## config.mk

```make
export PLATFORM = ihp-sg13g2
export DESIGN_NAME = fetch_buffer
export DESIGN_NICKNAME = d
export VERILOG_FILES = /design/src/rtl/cpu_pkg.sv /design/src/rtl/fetch_buffer.sv
export SDC_FILE = /design/constraint.sdc
export NUM_CORES = 1
export LEC_CHECK = 0
export BUFFER_PORTS_ARGS = -buffer_cell sg13g2_buf_2
export CAP_MARGIN = 15
export CORE_UTILIZATION = 48
export CTS_CLUSTER_DIAMETER = 30
export DETAILED_ROUTE_END_ITERATION = 8
export PLACE_DENSITY = 0.72
export RECOVER_POWER = 100
export SLEW_MARGIN = 20
export SYNTH_ARGS = -nofsm -noshare
export SYNTH_HDL_FRONTEND = slang
export SYNTH_SLANG_ARGS = --single-unit
```

## constraint.sdc

```tcl
create_clock -name clk -period 1.1 [get_ports clk]
set_input_delay 0.055 -clock clk [delete_from_list [all_inputs] [get_ports clk]]
set_output_delay 0.055 -clock clk [all_outputs]
set_load 0.02 [all_outputs]
```

## src/rtl/cpu_pkg.sv

```systemverilog
// Shared CPU types and sizing used by the fetch front end.
package cpu_pkg;

  localparam int XLEN     = 32;
  localparam int FB_DEPTH = 4;

  typedef struct packed {
    logic [XLEN-1:0] pc;
    logic [XLEN-1:0] instr;
  } fb_entry_t;

endpackage

```

## src/rtl/fetch_buffer.sv

```systemverilog
// Fetch buffer: in-order FIFO of {pc, instr} between ifetch and decode, with flush-aware response dropping.
// Latency: a response is visible on dec_valid one cycle after resp_valid (no bypass).
// Backpressure: req_ok reserves a slot per in-flight request, so a response never finds the FIFO full.
module fetch_buffer #(
  parameter int XLEN  = cpu_pkg::XLEN,
  parameter int DEPTH = cpu_pkg::FB_DEPTH
) (
  input  logic            clk,
  input  logic            rst_n,
  input  logic            req_fire,
  output logic            req_ok,
  input  logic            resp_valid,
  input  logic [XLEN-1:0] resp_pc,
  input  logic [XLEN-1:0] resp_data,
  input  logic            flush,
  output logic            dec_valid,
  input  logic            dec_ready,
  output logic [XLEN-1:0] dec_pc,
  output logic [XLEN-1:0] dec_instr
);

  localparam int PW = $clog2(DEPTH);
  localparam int CW = $clog2(DEPTH + 1);

  typedef logic [PW-1:0] ptr_t;
  typedef logic [CW-1:0] cnt_t;

  cpu_pkg::fb_entry_t mem [DEPTH];
  ptr_t               rd_ptr;
  ptr_t               wr_ptr;
  cnt_t               count;
  cnt_t               inflight;
  cnt_t               drop;
  logic [CW:0]        occupancy;
  logic               push;
  logic               pop;

  // Every outstanding request owns a slot, so occupancy counts both.
  assign occupancy = {1'b0, count} + {1'b0, inflight};
  assign req_ok    = occupancy < (CW+1)'(DEPTH);

  assign dec_valid = (count != '0);
  assign dec_pc    = mem[rd_ptr].pc;
  assign dec_instr = mem[rd_ptr].instr;

  assign push = resp_valid && (drop == '0) && !flush;
  assign pop  = dec_valid && dec_ready && !flush;

  always_ff @(posedge clk or negedge rst_n) begin
    if (!rst_n) begin
      rd_ptr   <= '0;
      wr_ptr   <= '0;
      count    <= '0;
      inflight <= '0;
      drop     <= '0;
      for (int i = 0; i < DEPTH; i++) begin
        mem[i] <= '0;
      end
    end else begin
      if (req_fire && !resp_valid) begin
        inflight <= inflight + cnt_t'(1);
      end else if (!req_fire && resp_valid) begin
        inflight <= inflight - cnt_t'(1);
      end

      if (flush) begin
        rd_ptr <= '0;
        wr_ptr <= '0;
        count  <= '0;
        // A request fired alongside the flush belongs to the new path and is kept.
        drop   <= inflight - cnt_t'(resp_valid);
      end else begin
        if (resp_valid && (drop != '0)) begin
          drop <= drop - cnt_t'(1);
        end
        if (push) begin
          mem[wr_ptr] <= '{pc: resp_pc, instr: resp_data};
          wr_ptr      <= wr_ptr + ptr_t'(1);
        end
        if (pop) begin
          rd_ptr <= rd_ptr + ptr_t'(1);
        end
        if (push && !pop) begin
          count <= count + cnt_t'(1);
        end else if (pop && !push) begin
          count <= count - cnt_t'(1);
        end
      end
    end
  end

`ifndef SYNTHESIS
  a_resp_without_req: assert property (@(posedge clk) disable iff (!rst_n)
    resp_valid |-> (inflight != '0));
  a_fire_without_ok: assert property (@(posedge clk) disable iff (!rst_n)
    req_fire |-> req_ok);
  a_head_stable: assert property (@(posedge clk) disable iff (!rst_n)
    (dec_valid && !dec_ready && !flush) |=> ($stable(dec_pc) && $stable(dec_instr)));
`endif

endmodule
```

After elaboration in Yosys (flattened, before gate mapping)
Index checks and enable logic that the tools add are counted.
Word-level totals
  flip-flop bits (word level): 269
  input port bits: 70
  logic and storage cells: 70
  output and inout port bits: 66
Cells by class
  bitwise gates (word level): 3
  add/subtract/negate cells: 9
  magnitude comparators: 4
  reductions and logical operators: 24
  muxes and demuxes: 17
Operator list (count)
  $bwmux 256: 1
  $mux 64: 3
  $bmux 64 s2: 1
  $demux 64 s2: 1
  $mux 3: 7
  $logic_and 1x1->1: 10
  $reduce_bool 3->1: 3
  $sub 3x1->3 const B: 3
  $mux 2: 4
  $reduce_bool 2->1: 4
  $add 3x1->3 const B: 2
  $ge 3x3->1 const B: 2
  $not 2->3: 2
  $logic_not 1->1: 5
  $add 2x1->2 const B: 2
  $add 3x3->4: 1
  $lt 4x3->1 const B: 1
  $logic_not 3->1: 1
  $lt 3x1->1 const B: 1
  $sub 3x1->3: 1
  $reduce_and 2->1: 1
  $not 1->1: 1

Depth between registers and ports, before layout
Gate-level depths: netlist of the first run.
  depth after elaboration: 8
  gate-level depth with buffers: 7
  gate-level depth less buffers: 5

Least setup slack after synthesis of the first run
Ideal clock, no wire load.
  kind: register to register
  start point: register drop[1]
  end point: register mem[10] (netlist bit)
  cell stages (with the launch flop): 8
  setup time: 118 ps
  setup slack: 0 ps
  path buffers: 3
  data arrival time: 982 ps
  clock period less this slack: 1100 ps
  path through: dfrbpq_1 -> nor2_2 -> nor2b_2 -> buf_8 -> nand4_1 -> buf_4 -> buf_16 -> mux2_1
On the way
  longest elaborated chain between the ends: 4
RTL lines
  from (decl): line fetch_buffer.sv:33  | cnt_t drop;
  from (signal assigned): line fetch_buffer.sv:71  | drop <= inflight - cnt_t'(resp_valid);
  from (signal assigned): line fetch_buffer.sv:74  | drop <= drop - cnt_t'(1);
  $logic_not 3->1: line fetch_buffer.sv:46  | assign push = resp_valid && (drop == '0) && !flush;
  $logic_and 1x1->1 (2 in series): line fetch_buffer.sv:46
  $reduce_and 2->1 (no line)
  to (signal, indexed assignment): line fetch_buffer.sv:77  | mem[wr_ptr] <= '{pc: resp_pc, instr: resp_data};
  to (decl): line fetch_buffer.sv:28  | cpu_pkg::fb_entry_t mem [DEPTH];
No other way between the ends.
A chain may end at the register's enable or synchronous reset.

Final worst setup path of the first run
  start point: register rd_ptr[0]
  end point: output dec_pc[3]
On the way
  longest elaborated chain between the ends: 4
RTL lines
  from (decl): line fetch_buffer.sv:29  | ptr_t rd_ptr;
  from (signal assigned): line fetch_buffer.sv:81  | rd_ptr <= rd_ptr + ptr_t'(1);
  $not 2->3 (implied by the code): line fetch_buffer.sv:43  | assign dec_pc = mem[rd_ptr].pc;
  $bmux 64 s2: line fetch_buffer.sv:43
  $mux 64 (2 in series)
  to (decl): line fetch_buffer.sv:18  | output logic [XLEN-1:0] dec_pc,
No other way between the ends. The select of a mux whose other input is x is not followed.

==> results.toml, run 1 <==
[outcome]
status = "complete, but fails checks"
violations_in_the_final_reports = "max-fanout violations, negative setup slack"

[grt]
global_route.usage.total_pct = 9.06
antenna_violations_before_repair = 0
pin_count_of_the_biggest_net_entering_global_routing = 17
first_global_vias = 8497
global_route.overflow_total = 0
grt_pass1_wl_um = 65000

[final_layout]
num-nets-final = 1209
area_delta_synth_final_pct = 45.4
layout.core_utilization_pct = 70.8
register_area_mm2 = 0.0132
n_antenna_cell = 0
multi_input_logic_area_mm2 = 0.00781
fraction_of_final_layout_cells_sized_beyond_drive_strength_1_pct = 31.7
total_of_fill_cells_in_the_finished_design = 1623
layout.cells.non_filler = 1194

[routing]
dr_wl_metal4_um = 158
metal2_length_um = 24400
routed.top_layer = "Metal4"
detail_route.first_pass.iterations = 4
vias_per_cell = 6.22
drc = 0
wl_metal3_um = 18400
first_iter_violations = 303
postRouteWirelength_um = 42900
route.vias.total = 7421
routed_wire_length_per_instance_um = 36.0
postRouteAntennaNets = 0

[power]
power_switching_w = 0.00825
seq_power_share_pct = 40.7
clkPwrFrac_pct = 42.1
report.power.total_w = 0.0421
internal_power_w = 0.0338
static-leakage-power_nw = 1240
power.density_cell_area_mw_per_mm2 = 1310
share_comb_of_total_power_pct = 17.1
netSwitchingFraction_pct = 19.6
vdd_ir_drop_max_uv = 16300

[floorplan]
die_width_um = 249
floorplan.core_area_mm2 = 0.0453
die_y_um = 249
placement_rows = 56
nWellTaps = 0
design.portCount = 136
start_util_pct = 48.7
die-area_mm2 = 0.0622

[sta]
finalClockSkew_ns = 0.0178
finalHoldViolations = 0
number_of_max_fanout_violations_in_the_final_report = 1
minimum_hold_slack_ns = 0.0515
timing.fmax_mhz = 792
period_utilisation_layout_pct = 115
min_period_ns = 1.26
worst_slew_pin_slew_ns = 0.292
finalSetupViolations = 321
slew_headroom_pct = 88.4
rsz0062_at_grt = "true"
timing.final.ws_setup_ns = -0.163
drv_slew = 0

[synth]
synthesis.yosys.warnings = 1
seq_area_frac_synth_pct = 59.7
post-synth-top-count-cell = "dfrbpq_1"
netlist_instances = 711
syn-mean-instance-area_um2 = 31.0
synth_seq_cells = 269
yosysTopAreaCell = "dfrbpq_1"
netlist_top_cells_area = "dfrbpq_1, mux2_1, mux4_1, buf_16, buf_8"
mappedNetlistNets = 781
post_synth_num_cell_types = 30
most_instantiated_cells_after_synthesis = "dfrbpq_1, mux2_1, mux4_1"
postSynth.topFlopCell = "dfrbpq_1"
synthesis.area_mm2 = 0.0221
proportion_of_netlist_area_held_by_the_largest_area_contributor_pct = 59.7

[placement]
detailed_place_hpwl_um = 26900
place.gp.congestion = 0.515
placed_cells = 941
io_buffers = 135

[job]
cap_violations = 0

[worst_setup_path]
setup.worst_path.end_class = "primary output"
arrival_ns = 1.21
worstSetupPathType = "reg2out"
critPathMaxFanout = 6
cp_slowest_stage_delay_ns = 0.26
critPathSlowestCell = "mux4_1"
crit_chain = "buf_8, buf_8, mux4_1, buf_2"
timing.critical_path.mode_cell = "buf_8"
critPathRequiredTime_ns = 1.04
worst_setup_path_start_kind = "flip-flop"

[clock_tree]
clock-sinks = 269
clk_path_buf_depth = 3
clk_pin_slew_ns = 0.02
tritoncts_clock_tree = "built"
clock_latency_ns = 0.40
cts_inserted_buffers = 90
ctsHtreeMaxLevel = 4
cts.root.buffer_cell = "buf_8"

[min_path]
hp-class = "in2reg"
sequential cells by signal (all words and copies together), names as in the netlist:
name      flops
rd_ptr        2
inflight      3
mem         256
count         3
wr_ptr        2
drop          3
cells by family after synthesis:
logic type | share of synthesized area (%)
flops | 59.7
buf+inv | 5.15
compound gates | 0.534
xor+xnor | 0.789
mux | 32.3
simple gates | 1.59
layer usage:
metal | track usage (%) | vias up
Metal1 | - | 3863
Metal3 | 14.2 | 36
Metal5 | 0 | -
Metal2 | 22.9 | 3522
Metal4 | 0.0559 | 0
critical path, delay by kind of cell (launching register included):
kind,cells,cell delay (ns)
buffers and inverters,3,0.35
multiplexers,1,0.26
flip-flops,1,0.21
placed cells by master, fill, tap and decap left out, types with 3 or more instances in the layout:
cell type,count
a21oi_1,4
buf_1,78
buf_16,141
buf_2,137
buf_4,7
buf_8,59
dfrbpq_1,266
dfrbpq_2,3
dlygate4sd3_1,67
inv_1,32
inv_2,20
mux2_1,258
mux4_1,64
nand2_1,3
nor2_1,12
nor3_1,3
o21ai_1,4
xnor2_1,8
xor2_1,4
final timing paths:
kind / slack (ns) / end / start / cells after the start
setup / recovery: -0.16 / dec_pc[3] / rd_ptr[0] / 4
hold / removal: 0.05 / inflight[0] / resp_valid / 4
setup reg to reg: -0.15 / mem[217] / drop[0] / 7
hold reg to reg: 0.31 / inflight[2] / inflight[2] / 1
max in group asynchronous: 0.18 / count[2] / rst_n / 4
min in group asynchronous: 0.19 / mem[75] / rst_n / 2
what timing repair did:
item / in CTS / in global routing
pin swaps: 1 / 5
hold endpoints to repair: 267 / 0
gates resized for setup: 130 / 55
hold buffers: 67 / 0
setup buffers: 22 / 23
setup endpoints to repair: 313 / 320
metrics by stage:
step,setup slack (ns),area [um^2],TNS [ns]
after detailed placement,-0.179,24200,-23.29
after global placement,-0.172,24200,-21.23
final,-0.163,32100,-28.93
after CTS,-0.196,31800,-26.56
after floorplan,0.000997,22100,0
after global routing,-0.240,32100,-52.32
power by group through the flow:
stage / Clock, W / Sequential (W) / Combinational (W)
after floorplan: 0 / 0.0169 / 0.00435
after global placement: 0 / 0.0171 / 0.00623
after detailed placement: 0 / 0.0172 / 0.00627
after CTS: 0.0177 / 0.0171 / 0.00707
after global routing: 0.0183 / 0.0173 / 0.00765
final: 0.0177 / 0.0171 / 0.00721
cell type report:
class                   count  area share (%)
flip-flops and latches    269            41.1
multi-input cells         384            24.3
repair buffers            387            19.6
clock buffers             102            14.0
clock inverters            45           0.870
inverters                   7           0.124
(Power assumes the default switching activity.)
==> inputs of run 2 (changes only) <==
--- a/config.mk
+++ b/config.mk
@@ -5,13 +5,14 @@
 export SDC_FILE = /design/constraint.sdc
 export NUM_CORES = 1
 export LEC_CHECK = 0
+export ABC_AREA = 1
 export BUFFER_PORTS_ARGS = -buffer_cell sg13g2_buf_2
 export CAP_MARGIN = 15
 export CORE_UTILIZATION = 48
 export CTS_CLUSTER_DIAMETER = 30
 export DETAILED_ROUTE_END_ITERATION = 8
 export PLACE_DENSITY = 0.72
-export RECOVER_POWER = 100
+export RECOVER_POWER = 50
 export SLEW_MARGIN = 20
 export SYNTH_ARGS = -nofsm -noshare
 export SYNTH_HDL_FRONTEND = slang
==> run 2 against run 1 <==
  * The flow still finishes with violations (max-fanout violations, negative setup slack)
  * Worst hold slack gained 0.024 ns
  * Sequential cell count unchanged
  * Largest cell class unchanged
  * Count of clock-buffer cells in the layout up 6
  * Clock power increased by 5%
  * Wire length increased by 73%
  * Worst setup slack got worse by 0.19 ns
  * Combinational power increased by 50%
==> results.toml, run 2 <==
[outcome]
status = "complete, but fails checks"
violations_in_the_final_reports = "max-fanout violations, negative setup slack"

[final_layout]
n_antenna_cell = 0
top_register = "mem"
layout.cells.non_filler = 1941
area_delta_synth_final_pct = 68.7
largest_register_ff_count = 256
final_common_cell = "dfrbpq_1"
layout_common_cells = "dfrbpq_1, buf_16, o21ai_1"
fraction_of_final_layout_cells_sized_beyond_drive_strength_1_pct = 44.5
num-nets-final = 1957
layout.core_utilization_pct = 83.0

[worst_setup_path]
arrival_ns = 1.71
critical_path_cell_count = 11
crit_chain = "nor2_2, buf_1, nand4_1, buf_2, nor3_2, buf_8, buf_8, buf_16, buf_16, nor2_2, a21oi_1"
worstRegToRegCells = 11
crit_end = "mem[238]"
setup.worst_path.end_class = "flip-flop"
critPathSlowestCell = "dfrbpq_2"
worstPathBufferInverterCount = 6
cp_slowest_stage_delay_ns = 0.18
crit_path_start = "drop[1]"
worstSetupPathType = "reg2reg"
r2r_setup_slk_ns = -0.35
r2r-start = "drop[1]"
critPathRequiredTime_ns = 1.36
critPathMaxFanout = 8
r2r_end = "mem[238]"
cell_type_group_with_the_largest_total_delay_on_the_critical_path = "buffers and inverters"
worst_setup_path_start_kind = "flip-flop"

[grt]
global_route.usage.total_pct = 12.1
grt_pass1_wl_um = 93600
antenna_violations_before_repair = 0
global_route.overflow_total = 0
pin_count_of_the_biggest_net_entering_global_routing = 17
first_global_vias = 12500

[synth]
mappedNetlistNets = 1427
syn-mean-instance-area_um2 = 17.2
netlist_instances = 1357
synthesis.yosys.warnings = 1
post_synth_num_cell_types = 26
yosysTopAreaCell = "dfrbpq_1"
postSynth.topFlopCell = "dfrbpq_1"
most_instantiated_cells_after_synthesis = "nand2_1, dfrbpq_1, o21ai_1"
proportion_of_netlist_area_held_by_the_largest_area_contributor_pct = 56.4
seq_area_frac_synth_pct = 56.4
post-synth-top-count-cell = "nand2_1"
netlist_top_cells_area = "dfrbpq_1, nand2_1, o21ai_1, a21oi_1, buf_16"
synthesis.area_mm2 = 0.0234
synth_seq_cells = 269

[power]
power.density_cell_area_mw_per_mm2 = 1180
power_switching_w = 0.0119
clkPwrFrac_pct = 39.8
internal_power_w = 0.0347
vdd_ir_drop_max_uv = 25400
seq_power_share_pct = 37.1
netSwitchingFraction_pct = 25.5
static-leakage-power_nw = 1080
share_comb_of_total_power_pct = 23.1

[clock_tree]
clock-sinks = 269
cts_inserted_buffers = 92
clk_path_buf_depth = 3
tritoncts_clock_tree = "built"
ctsHtreeMaxLevel = 4
clock_latency_ns = 0.40
clk_pin_slew_ns = 0.02
cts.root.buffer_cell = "buf_8"

[sta]
finalClockSkew_ns = 0.00781
number_of_max_fanout_violations_in_the_final_report = 1
timing.fmax_mhz = 688
rsz0062_at_grt = "true"
timing.final.ws_setup_ns = -0.353
drv_slew = 0
setup_total_negative_slack_ns = -68.24
minimum_hold_slack_ns = 0.0759
worst_slew_pin_slew_ns = 0.287
finalHoldViolations = 0
period_utilisation_layout_pct = 132
finalSetupViolations = 334
min_period_ns = 1.45
slew_headroom_pct = 88.6

[placement]
io_buffers = 135
place.gp.congestion = 0.519
detailed_place_hpwl_um = 34800
placed_cells = 1655

[routing]
vias_per_cell = 7.07
route.vias.total = 13700
drc = 0
postRouteWirelength_um = 74400
detail_route.first_pass.iterations = 5
first_iter_violations = 1355
routed_wire_length_per_instance_um = 38.4
postRouteAntennaNets = 0

[min_path]
hp-class = "in2reg"
hp-start = "flush"

[floorplan]
start_util_pct = 49.2
nWellTaps = 0
die_y_um = 256
die_width_um = 256
design.portCount = 136
floorplan.core_area_mm2 = 0.0475
placement_rows = 57
die-area_mm2 = 0.0653

[job]
cap_violations = 0
run 2: changes by cell type in the layout (fill, tap and decap cells not counted), sizes merged, moves of 64 or more:
cell / before / now
o21ai: 4 / 206
mux4: 64 / 0
buf: 422 / 583
mux2: 258 / 0
inv: 52 / 122
a21oi: 5 / 199
nand2: 5 / 331
run 2: cell type report:
| class | instances | area, um^2 |
|---|---|---|
| fill | 1288 | 8050 |
| clock inverter | 40 | 258 |
| multi-input combinational | 901 | 9040 |
| timing repair buffer | 541 | 11800 |
| inverter | 82 | 470 |
| clock buffer | 108 | 4620 |
| sequential | 269 | 13200 |
run 2: worst min-delay path by stage:
stage	end	slack, ns	cells past startpoint
finish	rd_ptr[0]	0.08	3
global route	rd_ptr[0]	0.06	3
CTS	rd_ptr[0]	0.01	3
detailed placement	inflight[0]	0.25	2
global placement	inflight[0]	0.24	2
floorplan	inflight[0]	0.13	1
run 2: repair_timing:
action                     in CTS  in global routing
resized for setup             417                398
hold endpoints to repair      264                  0
setup endpoints to repair     312                326
pin swaps                      48                 86
setup buffers                  44                 51
hold buffers                   66                  0
run 2: cells by family after synthesis:
logic type                synth area share, %
AOI/OAI and AO/OA                        18.8
and+or+nand+nor                          13.5
DFF                                      56.4
buffers and inverters                    10.9
xor gates and xnor gates                0.311
run 2: metrics by stage:
stage / total power [W] / setup WS (ns) / instance area, um^2
CTS: 0.0435 / -0.279 / 36200
finish: 0.0466 / -0.353 / 39400
floorplan: 0.0206 / -0.00499 / 23400
detailed placement: 0.0239 / -0.242 / 25800
global placement: 0.0237 / -0.0755 / 25800
global route: 0.0478 / -0.422 / 39400
run 2: worst register-to-register path, stage by stage (launching register included):
cell      delay (ns)
dfrbpq_2        0.18
nor2_2          0.08
buf_1           0.08
nand4_1         0.14
buf_2           0.12
nor3_2          0.17
buf_8           0.17
buf_8           0.10
buf_16          0.07
buf_16          0.07
nor2_2          0.04
a21oi_1         0.10
run 2: power by group through the flow:
| stage | sequential [W] | combinational (W) | clock (W) |
|---|---|---|---|
| finish | 0.0173 | 0.0108 | 0.0186 |
| CTS | 0.0170 | 0.00837 | 0.0182 |
| global placement | 0.0169 | 0.00680 | 0 |
| global route | 0.0174 | 0.0114 | 0.0190 |
| floorplan | 0.0167 | 0.00390 | 0 |
| detailed placement | 0.0169 | 0.00698 | 0 |
run 2: layer usage:
| metal | up-vias | part of all wire [%] | global-route usage, % | wire length (um) |
|---|---|---|---|---|
| Metal1 | 5928 | - | - | - |
| Metal2 | 6771 | 53 | 32.4 | 39400 |
| Metal3 | 1015 | 37 | 17.0 | 27400 |
| Metal4 | 8 | 10 | 0.754 | 7520 |
| Metal5 | - | 0.13 | 0 | 100 |
